[src/rtl/seg_scan_decoder_pkg.sv]
// Shared glyph constants and types for the 7-segment scan decoder.
// Glyphs are active-high gfedcba so encoder and decoder share one table.
package seg_scan_decoder_pkg;

    localparam logic [6:0] SEG_0     = 7'h3F;
    localparam logic [6:0] SEG_1     = 7'h06;
    localparam logic [6:0] SEG_2     = 7'h5B;
    localparam logic [6:0] SEG_3     = 7'h4F;
    localparam logic [6:0] SEG_4     = 7'h66;
    localparam logic [6:0] SEG_5     = 7'h6D;
    localparam logic [6:0] SEG_6     = 7'h7D;
    localparam logic [6:0] SEG_7     = 7'h07;
    localparam logic [6:0] SEG_8     = 7'h7F;
    localparam logic [6:0] SEG_9     = 7'h6F;
    localparam logic [6:0] SEG_A     = 7'h77;
    localparam logic [6:0] SEG_B     = 7'h7C;
    localparam logic [6:0] SEG_C     = 7'h39;
    localparam logic [6:0] SEG_D     = 7'h5E;
    localparam logic [6:0] SEG_E     = 7'h79;
    localparam logic [6:0] SEG_F     = 7'h71;
    localparam logic [6:0] SEG_BLANK = 7'h00;

    localparam int SEG_DP = 7;

    typedef enum logic [1:0] {
        ST_IDLE,
        ST_SETTLING,
        ST_HELD
    } settle_state_e;

endpackage

[src/rtl/seg_pattern_decode.sv]
// Combinational glyph lookup: 7-bit active-high pattern to hex nibble.
// hit_o marks a hex glyph, blank_o an all-dark digit.
module seg_pattern_decode
    import seg_scan_decoder_pkg::*;
(
    input  logic [6:0] pattern_i,
    output logic [3:0] nibble_o,
    output logic       hit_o,
    output logic       blank_o
);

    always_comb begin
        nibble_o = 4'h0;
        hit_o    = 1'b1;
        blank_o  = 1'b0;
        unique case (pattern_i)
            SEG_0:     nibble_o = 4'h0;
            SEG_1:     nibble_o = 4'h1;
            SEG_2:     nibble_o = 4'h2;
            SEG_3:     nibble_o = 4'h3;
            SEG_4:     nibble_o = 4'h4;
            SEG_5:     nibble_o = 4'h5;
            SEG_6:     nibble_o = 4'h6;
            SEG_7:     nibble_o = 4'h7;
            SEG_8:     nibble_o = 4'h8;
            SEG_9:     nibble_o = 4'h9;
            SEG_A:     nibble_o = 4'hA;
            SEG_B:     nibble_o = 4'hB;
            SEG_C:     nibble_o = 4'hC;
            SEG_D:     nibble_o = 4'hD;
            SEG_E:     nibble_o = 4'hE;
            SEG_F:     nibble_o = 4'hF;
            SEG_BLANK: begin
                hit_o   = 1'b0;
                blank_o = 1'b1;
            end
            default:   hit_o = 1'b0;
        endcase
    end

endmodule

[src/rtl/seg_scan_decoder.sv]
// Recovers the hex digits shown by a multiplexed 7-segment scan.
// Samples are synchronised, normalised, and captured once after settling.
module seg_scan_decoder
    import seg_scan_decoder_pkg::*;
#(
    parameter int NUM_DIGITS     = 3,
    parameter int SETTLE_CYCLES  = 4,
    parameter int SEG_ACTIVE_LOW = 1,
    parameter int EN_ACTIVE_LOW  = 1
) (
    input  logic                    clock,
    input  logic                    reset,
    input  logic [7:0]              segment_in,
    input  logic [NUM_DIGITS-1:0]   enable_in,
    output logic [4*NUM_DIGITS-1:0] digits_out,
    output logic [NUM_DIGITS-1:0]   dp_out,
    output logic [NUM_DIGITS-1:0]   digit_valid,
    output logic                    update_strobe,
    output logic [1:0]              update_index,
    output logic                    pattern_err,
    output logic                    frame_done
);

    localparam int SW = NUM_DIGITS + 8;
    localparam int CW = $clog2(SETTLE_CYCLES + 1);
    localparam logic [CW-1:0] CNT_LAST = CW'(SETTLE_CYCLES - 1);
    localparam logic [CW-1:0] CNT_MAX  = CW'(SETTLE_CYCLES);
    localparam logic [NUM_DIGITS-1:0] EN_ONE  = NUM_DIGITS'(1);
    localparam logic [NUM_DIGITS-1:0] EN_ALL  = {NUM_DIGITS{1'b1}};

    logic [SW-1:0] sync1_q, sync2_q, prev_q;
    logic [SW-1:0] norm;
    logic [7:0]    seg_n;
    logic [NUM_DIGITS-1:0] en_n;

    settle_state_e state_q, state_d;
    logic [CW-1:0] cnt_q, cnt_d;
    logic          changed;
    logic          capture;

    logic [4*NUM_DIGITS-1:0] digits_q, digits_d;
    logic [NUM_DIGITS-1:0]   dp_q, dp_d;
    logic [NUM_DIGITS-1:0]   valid_q, valid_d;
    logic [NUM_DIGITS-1:0]   mask_q, mask_d;
    logic [NUM_DIGITS-1:0]   mask_set;
    logic                    strobe_q, strobe_d;
    logic [1:0]              idx_q, idx_d;
    logic                    err_q, err_d;
    logic                    frame_q, frame_d;

    logic       one_hot;
    logic [1:0] en_idx;
    logic [3:0] nibble;
    logic       hit;
    logic       blank;

    assign seg_n = (SEG_ACTIVE_LOW != 0) ? ~sync2_q[7:0] : sync2_q[7:0];
    assign en_n  = (EN_ACTIVE_LOW != 0) ? ~sync2_q[SW-1:8] : sync2_q[SW-1:8];
    assign norm  = {en_n, seg_n};

    always_ff @(posedge clock) begin
        if (reset) begin
            sync1_q <= '0;
            sync2_q <= '0;
            prev_q  <= '0;
        end else begin
            sync1_q <= {enable_in, segment_in};
            sync2_q <= sync1_q;
            prev_q  <= norm;
        end
    end

    seg_pattern_decode u_dec (
        .pattern_i (norm[6:0]),
        .nibble_o  (nibble),
        .hit_o     (hit),
        .blank_o   (blank)
    );

    assign changed = (norm != prev_q);

    // Any change restarts settling, even on the cycle the count would finish.
    always_comb begin
        state_d = state_q;
        cnt_d   = cnt_q;
        capture = 1'b0;
        unique case (state_q)
            ST_IDLE: begin
                if (changed) begin
                    state_d = ST_SETTLING;
                    cnt_d   = '0;
                end
            end
            ST_SETTLING: begin
                if (changed) begin
                    cnt_d = '0;
                end else if (cnt_q == CNT_LAST) begin
                    state_d = ST_HELD;
                    cnt_d   = CNT_MAX;
                    capture = 1'b1;
                end else begin
                    cnt_d = cnt_q + 1'b1;
                end
            end
            ST_HELD: begin
                if (changed) begin
                    state_d = ST_SETTLING;
                    cnt_d   = '0;
                end
            end
            default: begin
                state_d = ST_IDLE;
                cnt_d   = '0;
            end
        endcase
    end

    always_comb begin
        one_hot = (en_n != '0) && ((en_n & (en_n - EN_ONE)) == '0);
        en_idx  = 2'd0;
        for (int i = 0; i < NUM_DIGITS; i++) begin
            if (en_n[i]) begin
                en_idx = 2'(i);
            end
        end
    end

    always_comb begin
        digits_d = digits_q;
        dp_d     = dp_q;
        valid_d  = valid_q;
        mask_d   = mask_q;
        idx_d    = idx_q;
        strobe_d = 1'b0;
        err_d    = 1'b0;
        frame_d  = 1'b0;
        mask_set = mask_q | en_n;
        // Blanking gaps (no or several enables) are ignored entirely.
        if (capture && one_hot) begin
            strobe_d = 1'b1;
            idx_d    = en_idx;
            if (mask_set == EN_ALL) begin
                frame_d = 1'b1;
                mask_d  = '0;
            end else begin
                mask_d = mask_set;
            end
            for (int i = 0; i < NUM_DIGITS; i++) begin
                if (en_n[i]) begin
                    if (hit) begin
                        digits_d[4*i +: 4] = nibble;
                        dp_d[i]    = norm[SEG_DP];
                        valid_d[i] = 1'b1;
                    end else if (blank) begin
                        dp_d[i]    = norm[SEG_DP];
                        valid_d[i] = 1'b0;
                    end else begin
                        valid_d[i] = 1'b0;
                        err_d      = 1'b1;
                    end
                end
            end
        end
    end

    always_ff @(posedge clock) begin
        if (reset) begin
            state_q  <= ST_IDLE;
            cnt_q    <= '0;
            digits_q <= '0;
            dp_q     <= '0;
            valid_q  <= '0;
            mask_q   <= '0;
            idx_q    <= 2'd0;
            strobe_q <= 1'b0;
            err_q    <= 1'b0;
            frame_q  <= 1'b0;
        end else begin
            state_q  <= state_d;
            cnt_q    <= cnt_d;
            digits_q <= digits_d;
            dp_q     <= dp_d;
            valid_q  <= valid_d;
            mask_q   <= mask_d;
            idx_q    <= idx_d;
            strobe_q <= strobe_d;
            err_q    <= err_d;
            frame_q  <= frame_d;
        end
    end

    assign digits_out    = digits_q;
    assign dp_out        = dp_q;
    assign digit_valid   = valid_q;
    assign update_strobe = strobe_q;
    assign update_index  = idx_q;
    assign pattern_err   = err_q;
    assign frame_done    = frame_q;

endmodule
[config.mk]
export PLATFORM = asap7
export DESIGN_NAME = seg_scan_decoder
export DESIGN_NICKNAME = d
export VERILOG_FILES = /design/src/rtl/seg_scan_decoder_pkg.sv /design/src/rtl/seg_pattern_decode.sv /design/src/rtl/seg_scan_decoder.sv
export SDC_FILE = /design/constraint.sdc
export NUM_CORES = 1
export LEC_CHECK = 0
export BUFFER_PORTS_ARGS = -buffer_cell BUFx4_ASAP7_75t_R
export CORE_ASPECT_RATIO = 1.5
export CORE_UTILIZATION = 50
export CORNER = TC
export CTS_BUF_LIST = BUFx2_ASAP7_75t_R
export DETAILED_ROUTE_END_ITERATION = 7
export GPL_TIMING_DRIVEN = 0
export PLACE_DENSITY = 0.75
export SLEW_MARGIN = 5
export SYNTH_ARGS = -nofsm -noshare
export SYNTH_HDL_FRONTEND = slang
export SYNTH_SLANG_ARGS = --single-unit
[constraint.sdc]
# times in ps, capacitances in fF
create_clock -name clock -period 475 [get_ports clock]
set_input_delay 23.75 -clock clock [delete_from_list [all_inputs] [get_ports clock]]
set_output_delay 23.75 -clock clock [all_outputs]
set_load 5 [all_outputs]
==> key figures, run 1 <==
Status
  – Status: complete, no violations

Logic synthesis
  – Sequential area share after synthesis: 42.8%
  – Synthesized Nets: 330
  – Flops & latches, synth: 64
  – Synth unique cells: 32
  – Top-area cell type share of the netlist area: 42.8%
  – Synth Instances: 317
  – Top post-synthesis cells by area: DFFHQNx1 43%, AND2x2 6.8%, AOI211x1 5.6%
  – Synthesized cell area: 43.6 sq um
  – Syn Area/Cell: 0.138 sq um
  – Synth Warn #: 1
  – Cell accounting for the most synthesized area: DFFHQNx1

Detailed routing
  – M3 routed WL: 367 um
  – Total Wirelength: 664 um
  – Detailed Route Iter0 Violations: 26
  – DRT Pass-1 Iters: 2
  – Routed WL per cell: 1.40 um
  – M4 WL post-DR: 52 um
  – DRC viols: 0
  – Vias: 2,744
  – Wl on M2: 223 um
  – Antenna Nets Post-Route: 0
  – Vias/cell: 5.79

Worst setup path
  – CP arrival: 400 ps
  – CP Max Fanout: 10
  – Kind of critical path: flop to flop
  – CP Capture Type: flop
  – Worst Setup Start Kind: flop
  – Req. time, crit path: 522 ps

Global route
  – Gr ovfl total: 0
  – Largest net degree at the start of global routing: 12
  – Vias in the first global route: 2,740
  – Global Route Usage Sum: 7.01%
  – First-pass GRT wire length: 1150 um

Timing
  – Finish-stage setup viols: 0
  – Hold Vio Cnt, Final: 0
  – Slew Viols, Final: 0
  – Setup Skew: 6.17 ps
  – Fmax: 2830 MHz
  – Max_slew headroom: 80.9%
  – Post-layout min period: 353 ps
  – Final setup TNS: 0 ps
  – Hold WS: 8.59 ps
  – Worst Tran Pin Value: 61.2 ps
  – Final Cycle Share: 74.4%
  – RSZ-0062 raised after global routing: no

Placement
  – RePlAce Congestion: 0.559
  – Port bufs: 34
  – DP HPWL: 511 um

Floorplanning
  – I/O pins: 36
  – Starting Density: 50.9%
  – CORE AREA: 85.7 sq um
  – Die area: 129 sq um
  – # rows: 42
  – DIE HEIGHT: 13.4 um
  – Die width: 9.63 um

Worst hold path
  – Hold Path Class: primary input to flop

CTS
  – CTS tree: done
  – Clock Root Buffer: BUFx2
  – Max Root-Sink Buffers: 2
  – Clock buffer count from CTS: 9
  – Sinks on Clock Net: 64
  – Clock transition at path regs: 33 ps
  – Post-CTS sizing: 0
  – Worst skew pair latency: 63 ps
  – # H-tree levels: 3

Final layout
  – Fin nets: 398
  – Area added between synthesis and finish: 20.1%
  – Ratio of cells with drive above 1 in the final layout: 44.1%
  – Antenna cells: 0
  – Fillers: 442

Power and ir drop
  – PwrDens: 5420 nW/um^2
  – Leak: 48.7 nW
  – VDD IR-drop max: 1.43 mV

Flow run
  – Max cap viols: 0
[power breakdown]
group | internal (mW) | switching, mW
Sequential | 0.161 | 0.00305
Clock | 0.0274 | 0.0580
Combinational | 0.0175 | 0.0170
Total | 0.206 | 0.0780
[what timing repair did]
action	CTS	global route
hold buffers	23	0
setup buffers	0	0
endpoints found under the hold margin	13	0
[cells in the final DEF (no fill, tap or decap), types with 2 or more instances in the layout]
cell type and count:
OA21x2 14, AOI21x1 15, DFFHQNx1 64, INVx1 41
AND5x1 3, XNOR2x1 3, XNOR2x2 9, AO211x2 3
AND3x1 18, OA31x2 3, BUFx6f 5, AND4x1 7
OR4x1 3, OR2x2 7, AO21x2 6, AOI211x1 14
NOR2x1 25, AO21x1 10, OR3x1 4, BUFx4 34
INVx4 2, OAI21x1 3, INVx2 2, AO32x1 2
BUFx2 49, AND2x2 34
[per-stage QoR]
step / power, mW / instances / utilization (%) / setup slack, ps / cell area (sq um)
global placement: 0.202 / 435 / 57.8 / 127 / 49.6
global route: 0.291 / 474 / 61.2 / 104 / 52.4
CTS: 0.284 / 474 / 61.2 / 120 / 52.4
finish: 0.284 / 474 / 61.2 / 122 / 52.4
floorplan: 0.197 / 317 / - / 152 / 43.6
detailed placement: 0.202 / 435 / 57.8 / 126 / 49.6
[cell type report]
type | instances | area, sq um | share of cell area, %
plain buffers | 20 | 1.82 | 3.48
clock buffers | 11 | 0.802 | 1.53
clock inverters | 5 | 0.394 | 0.751
inverters | 41 | 1.79 | 3.42
multi-input cells | 192 | 21.4 | 40.7
flip-flops and latches | 64 | 18.7 | 35.6
well taps | 84 | 2.45 | 4.67
repair buffers | 57 | 5.15 | 9.82
[kinds of logic after synthesis]
| logic type | count (synthesis) | synth area share [%] |
|---|---|---|
| XOR/XNOR | 13 | 4.88 |
| buffers and inverters | 61 | 8.29 |
| AO/OA/AOI/OAI | 74 | 22.2 |
| AND/OR/NAND/NOR | 105 | 21.9 |
| flip-flops | 64 | 42.8 |
[sequential cells by signal, summed over array words and instances (netlist names)]
| signal | cells |
|---|---|
| digits_out | 12 |
| prev_q | 11 |
| sync1_q | 11 |
| sync2_q | 11 |
| cnt_q | 3 |
| digit_valid | 3 |
| dp_out | 3 |
| mask_q | 3 |
| state_q | 2 |
| update_index | 2 |
| frame_done | 1 |
| pattern_err | 1 |
| update_strobe | 1 |
[final timing paths]
path / from / to / slack (ps) / depth (start not counted)
min reg2reg: sync1_q[1] / sync2_q[1] / 45 / 1
max reg2reg: sync2_q[2] / digits_out[9] / 122 / 8
min: reset / digits_out[9] / 9 / 4
max: sync2_q[2] / digits_out[9] / 122 / 8
[Yosys cell counts, drive strengths merged]
cell type / count
AND2: 34
AND3: 18
AND4: 7
AND5: 3
AO21: 16
AO211: 3
AO221: 1
AO32: 2
AOI21: 15
AOI211: 14
AOI22: 1
AOI221: 1
BUF: 20
DFFHQN: 64
INV: 41
NAND2: 1
NOR2: 25
NOR3: 1
OA21: 14
OA211: 1
OA31: 3
OAI21: 3
OR2: 7
OR3: 4
OR4: 3
OR5: 2
XNOR2: 12
XOR2: 1
[worst max-delay path: stages, from the launching register on]
cell      delay, ps
DFFHQNx1         68
BUFx2            40
AND2x2           32
AND5x1           28
AOI211x1         22
AND5x1           53
BUFx2            43
AOI211x1         33
AOI21x1          18
[metal layers]
metal	vias up	GRT usage, %	part of all wire [%]
M7	-	0	0
M4	25	2.87	7.8
M3	92	15.8	55
M6	0	0	0
M1	1186	-	-
M5	0	2.81	3.2
M2	1441	12.4	34
Note: power is estimated with default switching activity, not from simulation.
==> inputs of run 2 (changes only) <==
PLACE_DENSITY = 0.78   (was 0.75)
clock period = 320 ps   (was 475 ps; I/O delays follow)
==> run 2 against run 1 <==
The flow now finishes with violations (negative setup slack). Critical path depth up 1. Final cell count up 3.2%. Design area up 3.4%. First-iteration DRC count up 73%. Clock power up 35%. Register-to-register slack worse by 130 ps. Critical endpoint is now update_index[0]. Critical path type unchanged. Worst setup slack worse by 130 ps. Global-route usage up 0.34 points. Count of clock-buffer cells in the layout down 2. Sequential cell count unchanged. Largest power group unchanged. Hold slack better by 0.27 ps. Maximum frequency up 8.1%. Highest routed layer unchanged.
==> key figures, run 2 (same netlist as run 1, synthesis figures left out) <==
Floorplanning
  – DIE HEIGHT: 13.4 um
  – CORE AREA: 85.7 sq um
  – Die width: 9.63 um
  – Starting Density: 50.9%
  – I/O pins: 36
  – Die area: 129 sq um
  – # rows: 42

Timing
  – Max_slew headroom: 80.8%
  – Final Cycle Share: 102%
  – Post-layout min period: 327 ps
  – Worst Tran Pin Value: 61.4 ps
  – RSZ-0062 raised after global routing: yes
  – Finish-stage setup viols: 11
  – Fmax: 3060 MHz
  – Setup Skew: 6.49 ps
  – PnR worst setup slack: -6.80 ps
  – Slew Viols, Final: 0
  – Hold Vio Cnt, Final: 0

Flow run
  – Max cap viols: 0

Power and ir drop
  – Net Switching: 112 uW
  – Switching Share: 27.1%
  – Seq pwr share: 58.6%
  – VDD IR-drop max: 1.96 mV
  – Clock share of power: 27.7%
  – Leak: 52.1 nW
  – Internal power: 302 uW
  – PwrDens: 7640 nW/um^2
  – Combinational share of power: 13.6%

Worst setup path
  – RR Endpoint: update_index[0]
  – CP top delay family: simple AND/OR/NAND/NOR gates
  – CP Capture Type: flop
  – Ordered cell list for the critical path: BUFx3, XNOR2x2, OR4x1, OR5x2, OR3x1, BUFx6f, BUFx3, OA21x2, NOR2x1
  – Slowest CP cell: DFFHQNx1
  – Kind of critical path: flop to flop
  – Req. time, crit path: 369 ps
  – R2R Path Start: sync2_q[2]
  – CP arrival: 376 ps
  – CP peak stage delay: 58 ps
  – CP Max Fanout: 5
  – Worst Setup Start Kind: flop
  – R2R setup slack: -7 ps
  – R2R depth: 9
  – CP endpoint: update_index[0]
  – Buf/Inv on CP: 3
  – Start point of the critical path: sync2_q[2]
  – Most common cell on crit path: BUFx3
  – CP Depth: 9

CTS
  – Clock Root Buffer: BUFx2
  – Clock buffer count from CTS: 9
  – Worst skew pair latency: 62 ps
  – # H-tree levels: 3
  – Sinks on Clock Net: 64
  – Max Root-Sink Buffers: 2
  – CTS tree: done
  – Clock transition at path regs: 32 ps

Worst hold path
  – Hold Path Class: primary input to flop

Final layout
  – Commonest non-fill, non-tap cell in the layout: DFFHQNx1
  – Area added between synthesis and finish: 24.3%
  – Fin nets: 415
  – Fillers: 438
  – Max reg flops: 12
  – Finished layout cell area: 54.2 sq um
  – Most frequent cells in the layout: 63 x DFFHQNx1, 46 x BUFx2, 41 x INVx1
  – Ratio of cells with drive above 1 in the final layout: 46.9%
  – Antenna cells: 0

Global route
  – Largest net degree at the start of global routing: 11
  – First-pass GRT wire length: 1190 um
  – Gr ovfl total: 0
  – Vias in the first global route: 2,830
  – Global Route Usage Sum: 7.35%

Placement
  – DP HPWL: 522 um
  – DP Area: 49.6 sq um
  – RePlAce Congestion: 0.567
  – Port bufs: 34
  – Worst slack at placement: -17.9 ps

Detailed routing
  – DRT Pass-1 Iters: 3
  – Vias: 2,895
  – Detailed Route Iter0 Violations: 45
  – Total Wirelength: 706 um
  – Antenna Nets Post-Route: 0
  – Routed WL per cell: 1.44 um
  – DRC viols: 0
  – Vias/cell: 5.92

Status
  – Failing checks: negative setup slack
  – Status: finished with violations
[run 2: changes by cell type in the layout (fill, tap and decap cells not counted), sizes merged]
cell and delta:
BUF +15
[run 2: through the flow]
stage,power [mW],hold slack (ps),instances,util (%),TNS [ps]
floorplan,0.293,22.0,317,-,-2.44
detailed placement,0.301,46.6,435,57.8,-231
global placement,0.300,46.4,435,57.8,-226
finish,0.414,8.86,489,63.3,-40.7
CTS,0.415,0.868,486,62.7,-44.2
global route,0.426,2.40,489,63.3,-175
[run 2: worst min-delay path: stages]
cell	delay [ps]
BUFx2	15
BUFx4	24
BUFx2	18
AND2x2	18
[run 2: worst min-delay path by stage]
| stage | end | cells after the start | slack, ps | startpoint |
|---|---|---|---|---|
| 2_1_floorplan | sync1_q[0] | 1 | 22 | segment_in[0] |
| 3_3_place_gp | sync1_q[10] | 2 | 46 | enable_in[2] |
| 3_5_place_dp | sync1_q[0] | 2 | 47 | segment_in[0] |
| 4_1_cts | digits_out[9] | 4 | 0.9 | reset |
| 5_1_grt | sync1_q[8] | 4 | 2 | enable_in[0] |
| 6_report | sync1_q[5] | 4 | 9 | segment_in[5] |
[run 2: routing by layer]
layer	part of all wire [%]	GRT usage, %	vias up	wire, um
M6	0	0	0	0
M4	7.1	2.67	17	50
M5	3.0	3.04	0	21
M7	0	0	-	0
M2	32	12.3	1544	229
M3	57	17.4	116	405
M1	-	-	1218	-
[run 2: area by class of cell]
cell class	instances	area [sq um]	share of cell area (%)
inverter	41	1.79	3.31
clock buffer	9	0.656	1.21
tap	84	2.45	4.52
clock inverter	5	0.335	0.618
buffer	20	2.00	3.68
sequential	64	18.7	34.4
timing repair buffer	74	6.62	12.2
multi-input combinational	192	21.7	40.0
[run 2: what timing repair did]
item	CTS	global route
pin swaps	9	7
hold buffers	24	1
setup buffers	12	2
setup endpoints to repair	20	21
hold endpoints to repair	13	1
cloned	1	0
resized for setup	6	3
[run 2: power by group through the flow]
stage	logic [mW]	clock network, mW	registers (mW)
floorplan	0.0395	0	0.253
global placement	0.0466	0	0.254
detailed placement	0.0471	0	0.254
CTS	0.0556	0.116	0.243
global route	0.0589	0.124	0.243
finish	0.0566	0.115	0.243
==> inputs of run 3 (changes only) <==
PLACE_DENSITY = 0.74   (was 0.78)
==> run 3 against run 2 <==
The run still ends with negative setup slack unresolved. Clock power about the same. Die area unchanged. Non-clock buffer count decreased by 1. Hold slack got worse by 0.49 ps. Global-route usage about the same. Maximum frequency increased by 0.11%. Final cell count unchanged. Sequential cell count unchanged. Core utilization increased by 0.085 points.
==> key figures, run 3 (same netlist as run 1, synthesis figures left out) <==
Status
  – Status: finished with violations
  – Failing checks: negative setup slack

Placement
  – Dpl cells: 435
  – DP Area: 49.6 sq um
  – DP HPWL: 521 um
  – Port bufs: 34
  – Worst slack at placement: -18.8 ps
  – RePlAce Congestion: 0.573

Worst setup path
  – CP top delay family: simple AND/OR/NAND/NOR gates
  – Ordered cell list for the critical path: XNOR2x2, OR4x1, OR5x2, OR3x1, BUFx6f, AO21x2, AO21x2
  – CP peak stage delay: 65 ps
  – Worst Setup Start Kind: flop
  – R2R depth: 7
  – R2R setup slack: -6 ps
  – CP arrival: 385 ps
  – CP Max Fanout: 9
  – Buf/Inv on CP: 1
  – Kind of critical path: flop to flop
  – Most common cell on crit path: AO21x2
  – RR Endpoint: digits_out[11]
  – CP Capture Type: flop
  – Req. time, crit path: 379 ps
  – Slowest CP cell: OR5x2
  – R2R Path Start: sync2_q[10]

Final layout
  – Fin nets: 414
  – Antenna cells: 0
  – Max reg flops: 12
  – Commonest non-fill, non-tap cell in the layout: DFFHQNx1
  – Fillers: 438
  – Finished Layout Cells: 489
  – Multi-input gate area: 21.5 sq um
  – Finished layout cell area: 54.3 sq um
  – Register area: 18.7 sq um
  – Ratio of cells with drive above 1 in the final layout: 46.7%
  – Most frequent cells in the layout: 63 x DFFHQNx1, 46 x BUFx2, 41 x INVx1
  – Core Util, Final: 63.4%
  – Area added between synthesis and finish: 24.5%

Detailed routing
  – Total Wirelength: 709 um
  – Detailed Route Iter0 Violations: 56
  – Antenna Nets Post-Route: 0
  – Vias: 2,847
  – Routed WL per cell: 1.45 um
  – DRT Pass-1 Iters: 4
  – Vias/cell: 5.82
  – DRC viols: 0

Global route
  – Global Route Usage Sum: 7.36%
  – Largest net degree at the start of global routing: 11
  – Vias in the first global route: 2,728
  – Gr ovfl total: 0
  – First-pass GRT wire length: 1190 um

Floorplanning
  – Starting Density: 50.9%
  – # rows: 42
  – Die width: 9.63 um
  – CORE AREA: 85.7 sq um
  – Die area: 129 sq um
  – I/O pins: 36
  – DIE HEIGHT: 13.4 um

Timing
  – Final Cycle Share: 102%
  – Max_slew headroom: 80.5%
  – RSZ-0062 raised after global routing: yes
  – Fmax: 3060 MHz
  – Post-layout min period: 326 ps
  – Slew Viols, Final: 0
  – Hold Vio Cnt, Final: 0
  – Hold WS: 8.37 ps
  – Worst Tran Pin Value: 62.5 ps
  – Setup Skew: 6.51 ps
  – Final setup TNS: -35.0 ps
  – PnR worst setup slack: -6.42 ps
  – Finish-stage setup viols: 10

CTS
  – Worst skew pair latency: 62 ps
  – Max Root-Sink Buffers: 2
  – Clock buffer count from CTS: 9
  – Sinks on Clock Net: 64
  – # H-tree levels: 3
  – CTS tree: done
  – Clock transition at path regs: 32 ps
  – Clock Root Buffer: BUFx2

Power and ir drop
  – Design Power: 416 uW
  – Leak: 52.8 nW
  – VDD IR-drop max: 1.92 mV
  – PwrDens: 7660 nW/um^2
  – Internal power: 304 uW
  – Net Switching: 112 uW
  – Seq pwr share: 58.5%
  – Combinational share of power: 13.5%
  – Clock share of power: 28.0%
  – Switching Share: 26.8%

Worst hold path
  – Hold Path Class: primary input to flop
  – Min-delay src: enable_in[2]
  – Hold path endpoint: sync1_q[10]
  – Cell count of the worst hold path: 4

Flow run
  – Max cap viols: 0
[run 3: cell types whose count changed in the layout (fill, tap and decap cells not counted)]
cell	before	now
INVx2	2	4
BUFx3	15	11
AND5x2	2	1
INVx3	3	0
AND5x1	1	2
BUFx4f	1	0
BUFx6f	7	12
INVx4	0	1
[run 3: repair_timing]
item	CTS	global route
setup buffers	12	2
setup endpoints to repair	21	22
gates resized for setup	9	1
pin swaps	5	8
hold buffers	24	1
endpoints found under the hold margin	13	1
[run 3: cell type report]
| class | count | area share (%) |
|---|---|---|
| plain buffers | 20 | 3.79 |
| clock buffers | 10 | 1.34 |
| well taps | 84 | 4.51 |
| multi-input cells | 192 | 39.7 |
| inverters | 41 | 3.30 |
| repair buffers | 73 | 12.4 |
| clock inverters | 5 | 0.591 |
| flip-flops and latches | 64 | 34.4 |
[run 3: power groups by stage]
stage                     sequential [mW]  combinational [mW]  clock [mW]
final                               0.243              0.0563       0.116
after global routing                0.243              0.0590       0.125
after CTS                           0.243              0.0559       0.118
after detailed placement            0.254              0.0472           0
after global placement              0.254              0.0468           0
after floorplan                     0.253              0.0395           0
[run 3: how the worst max path moves through the flow]
stage	start	end	slack, ps	cells past startpoint
floorplan	sync2_q[7]	digits_out[4]	-0.6	7
global placement	sync2_q[7]	digits_out[4]	-17	7
detailed placement	sync2_q[7]	digits_out[9]	-19	7
CTS	sync2_q[10]	digits_out[11]	-8	7
global route	sync2_q[10]	digits_out[9]	-15	7
finish	sync2_q[10]	digits_out[11]	-6	7
[run 3: worst register-to-register path: stages, from the launching register on]
cell and delay [ps]:
DFFHQNx1 64, XNOR2x2 39, OR4x1 35, OR5x2 65
OR3x1 35, BUFx6f 23, AO21x2 34, AO21x2 27
[run 3: metal layers]
metal / GRT usage, % / up-vias / wire (um) / part of all wire [%]
M4: 2.41 / 30 / 46 / 6.5
M3: 16.4 / 103 / 394 / 56
M1: - / 1219 / - / -
M2: 13.3 / 1495 / 241 / 34
M6: 0 / 0 / 0 / 0
M5: 3.56 / 0 / 26 / 3.7
M7: 0 / - / 0 / 0
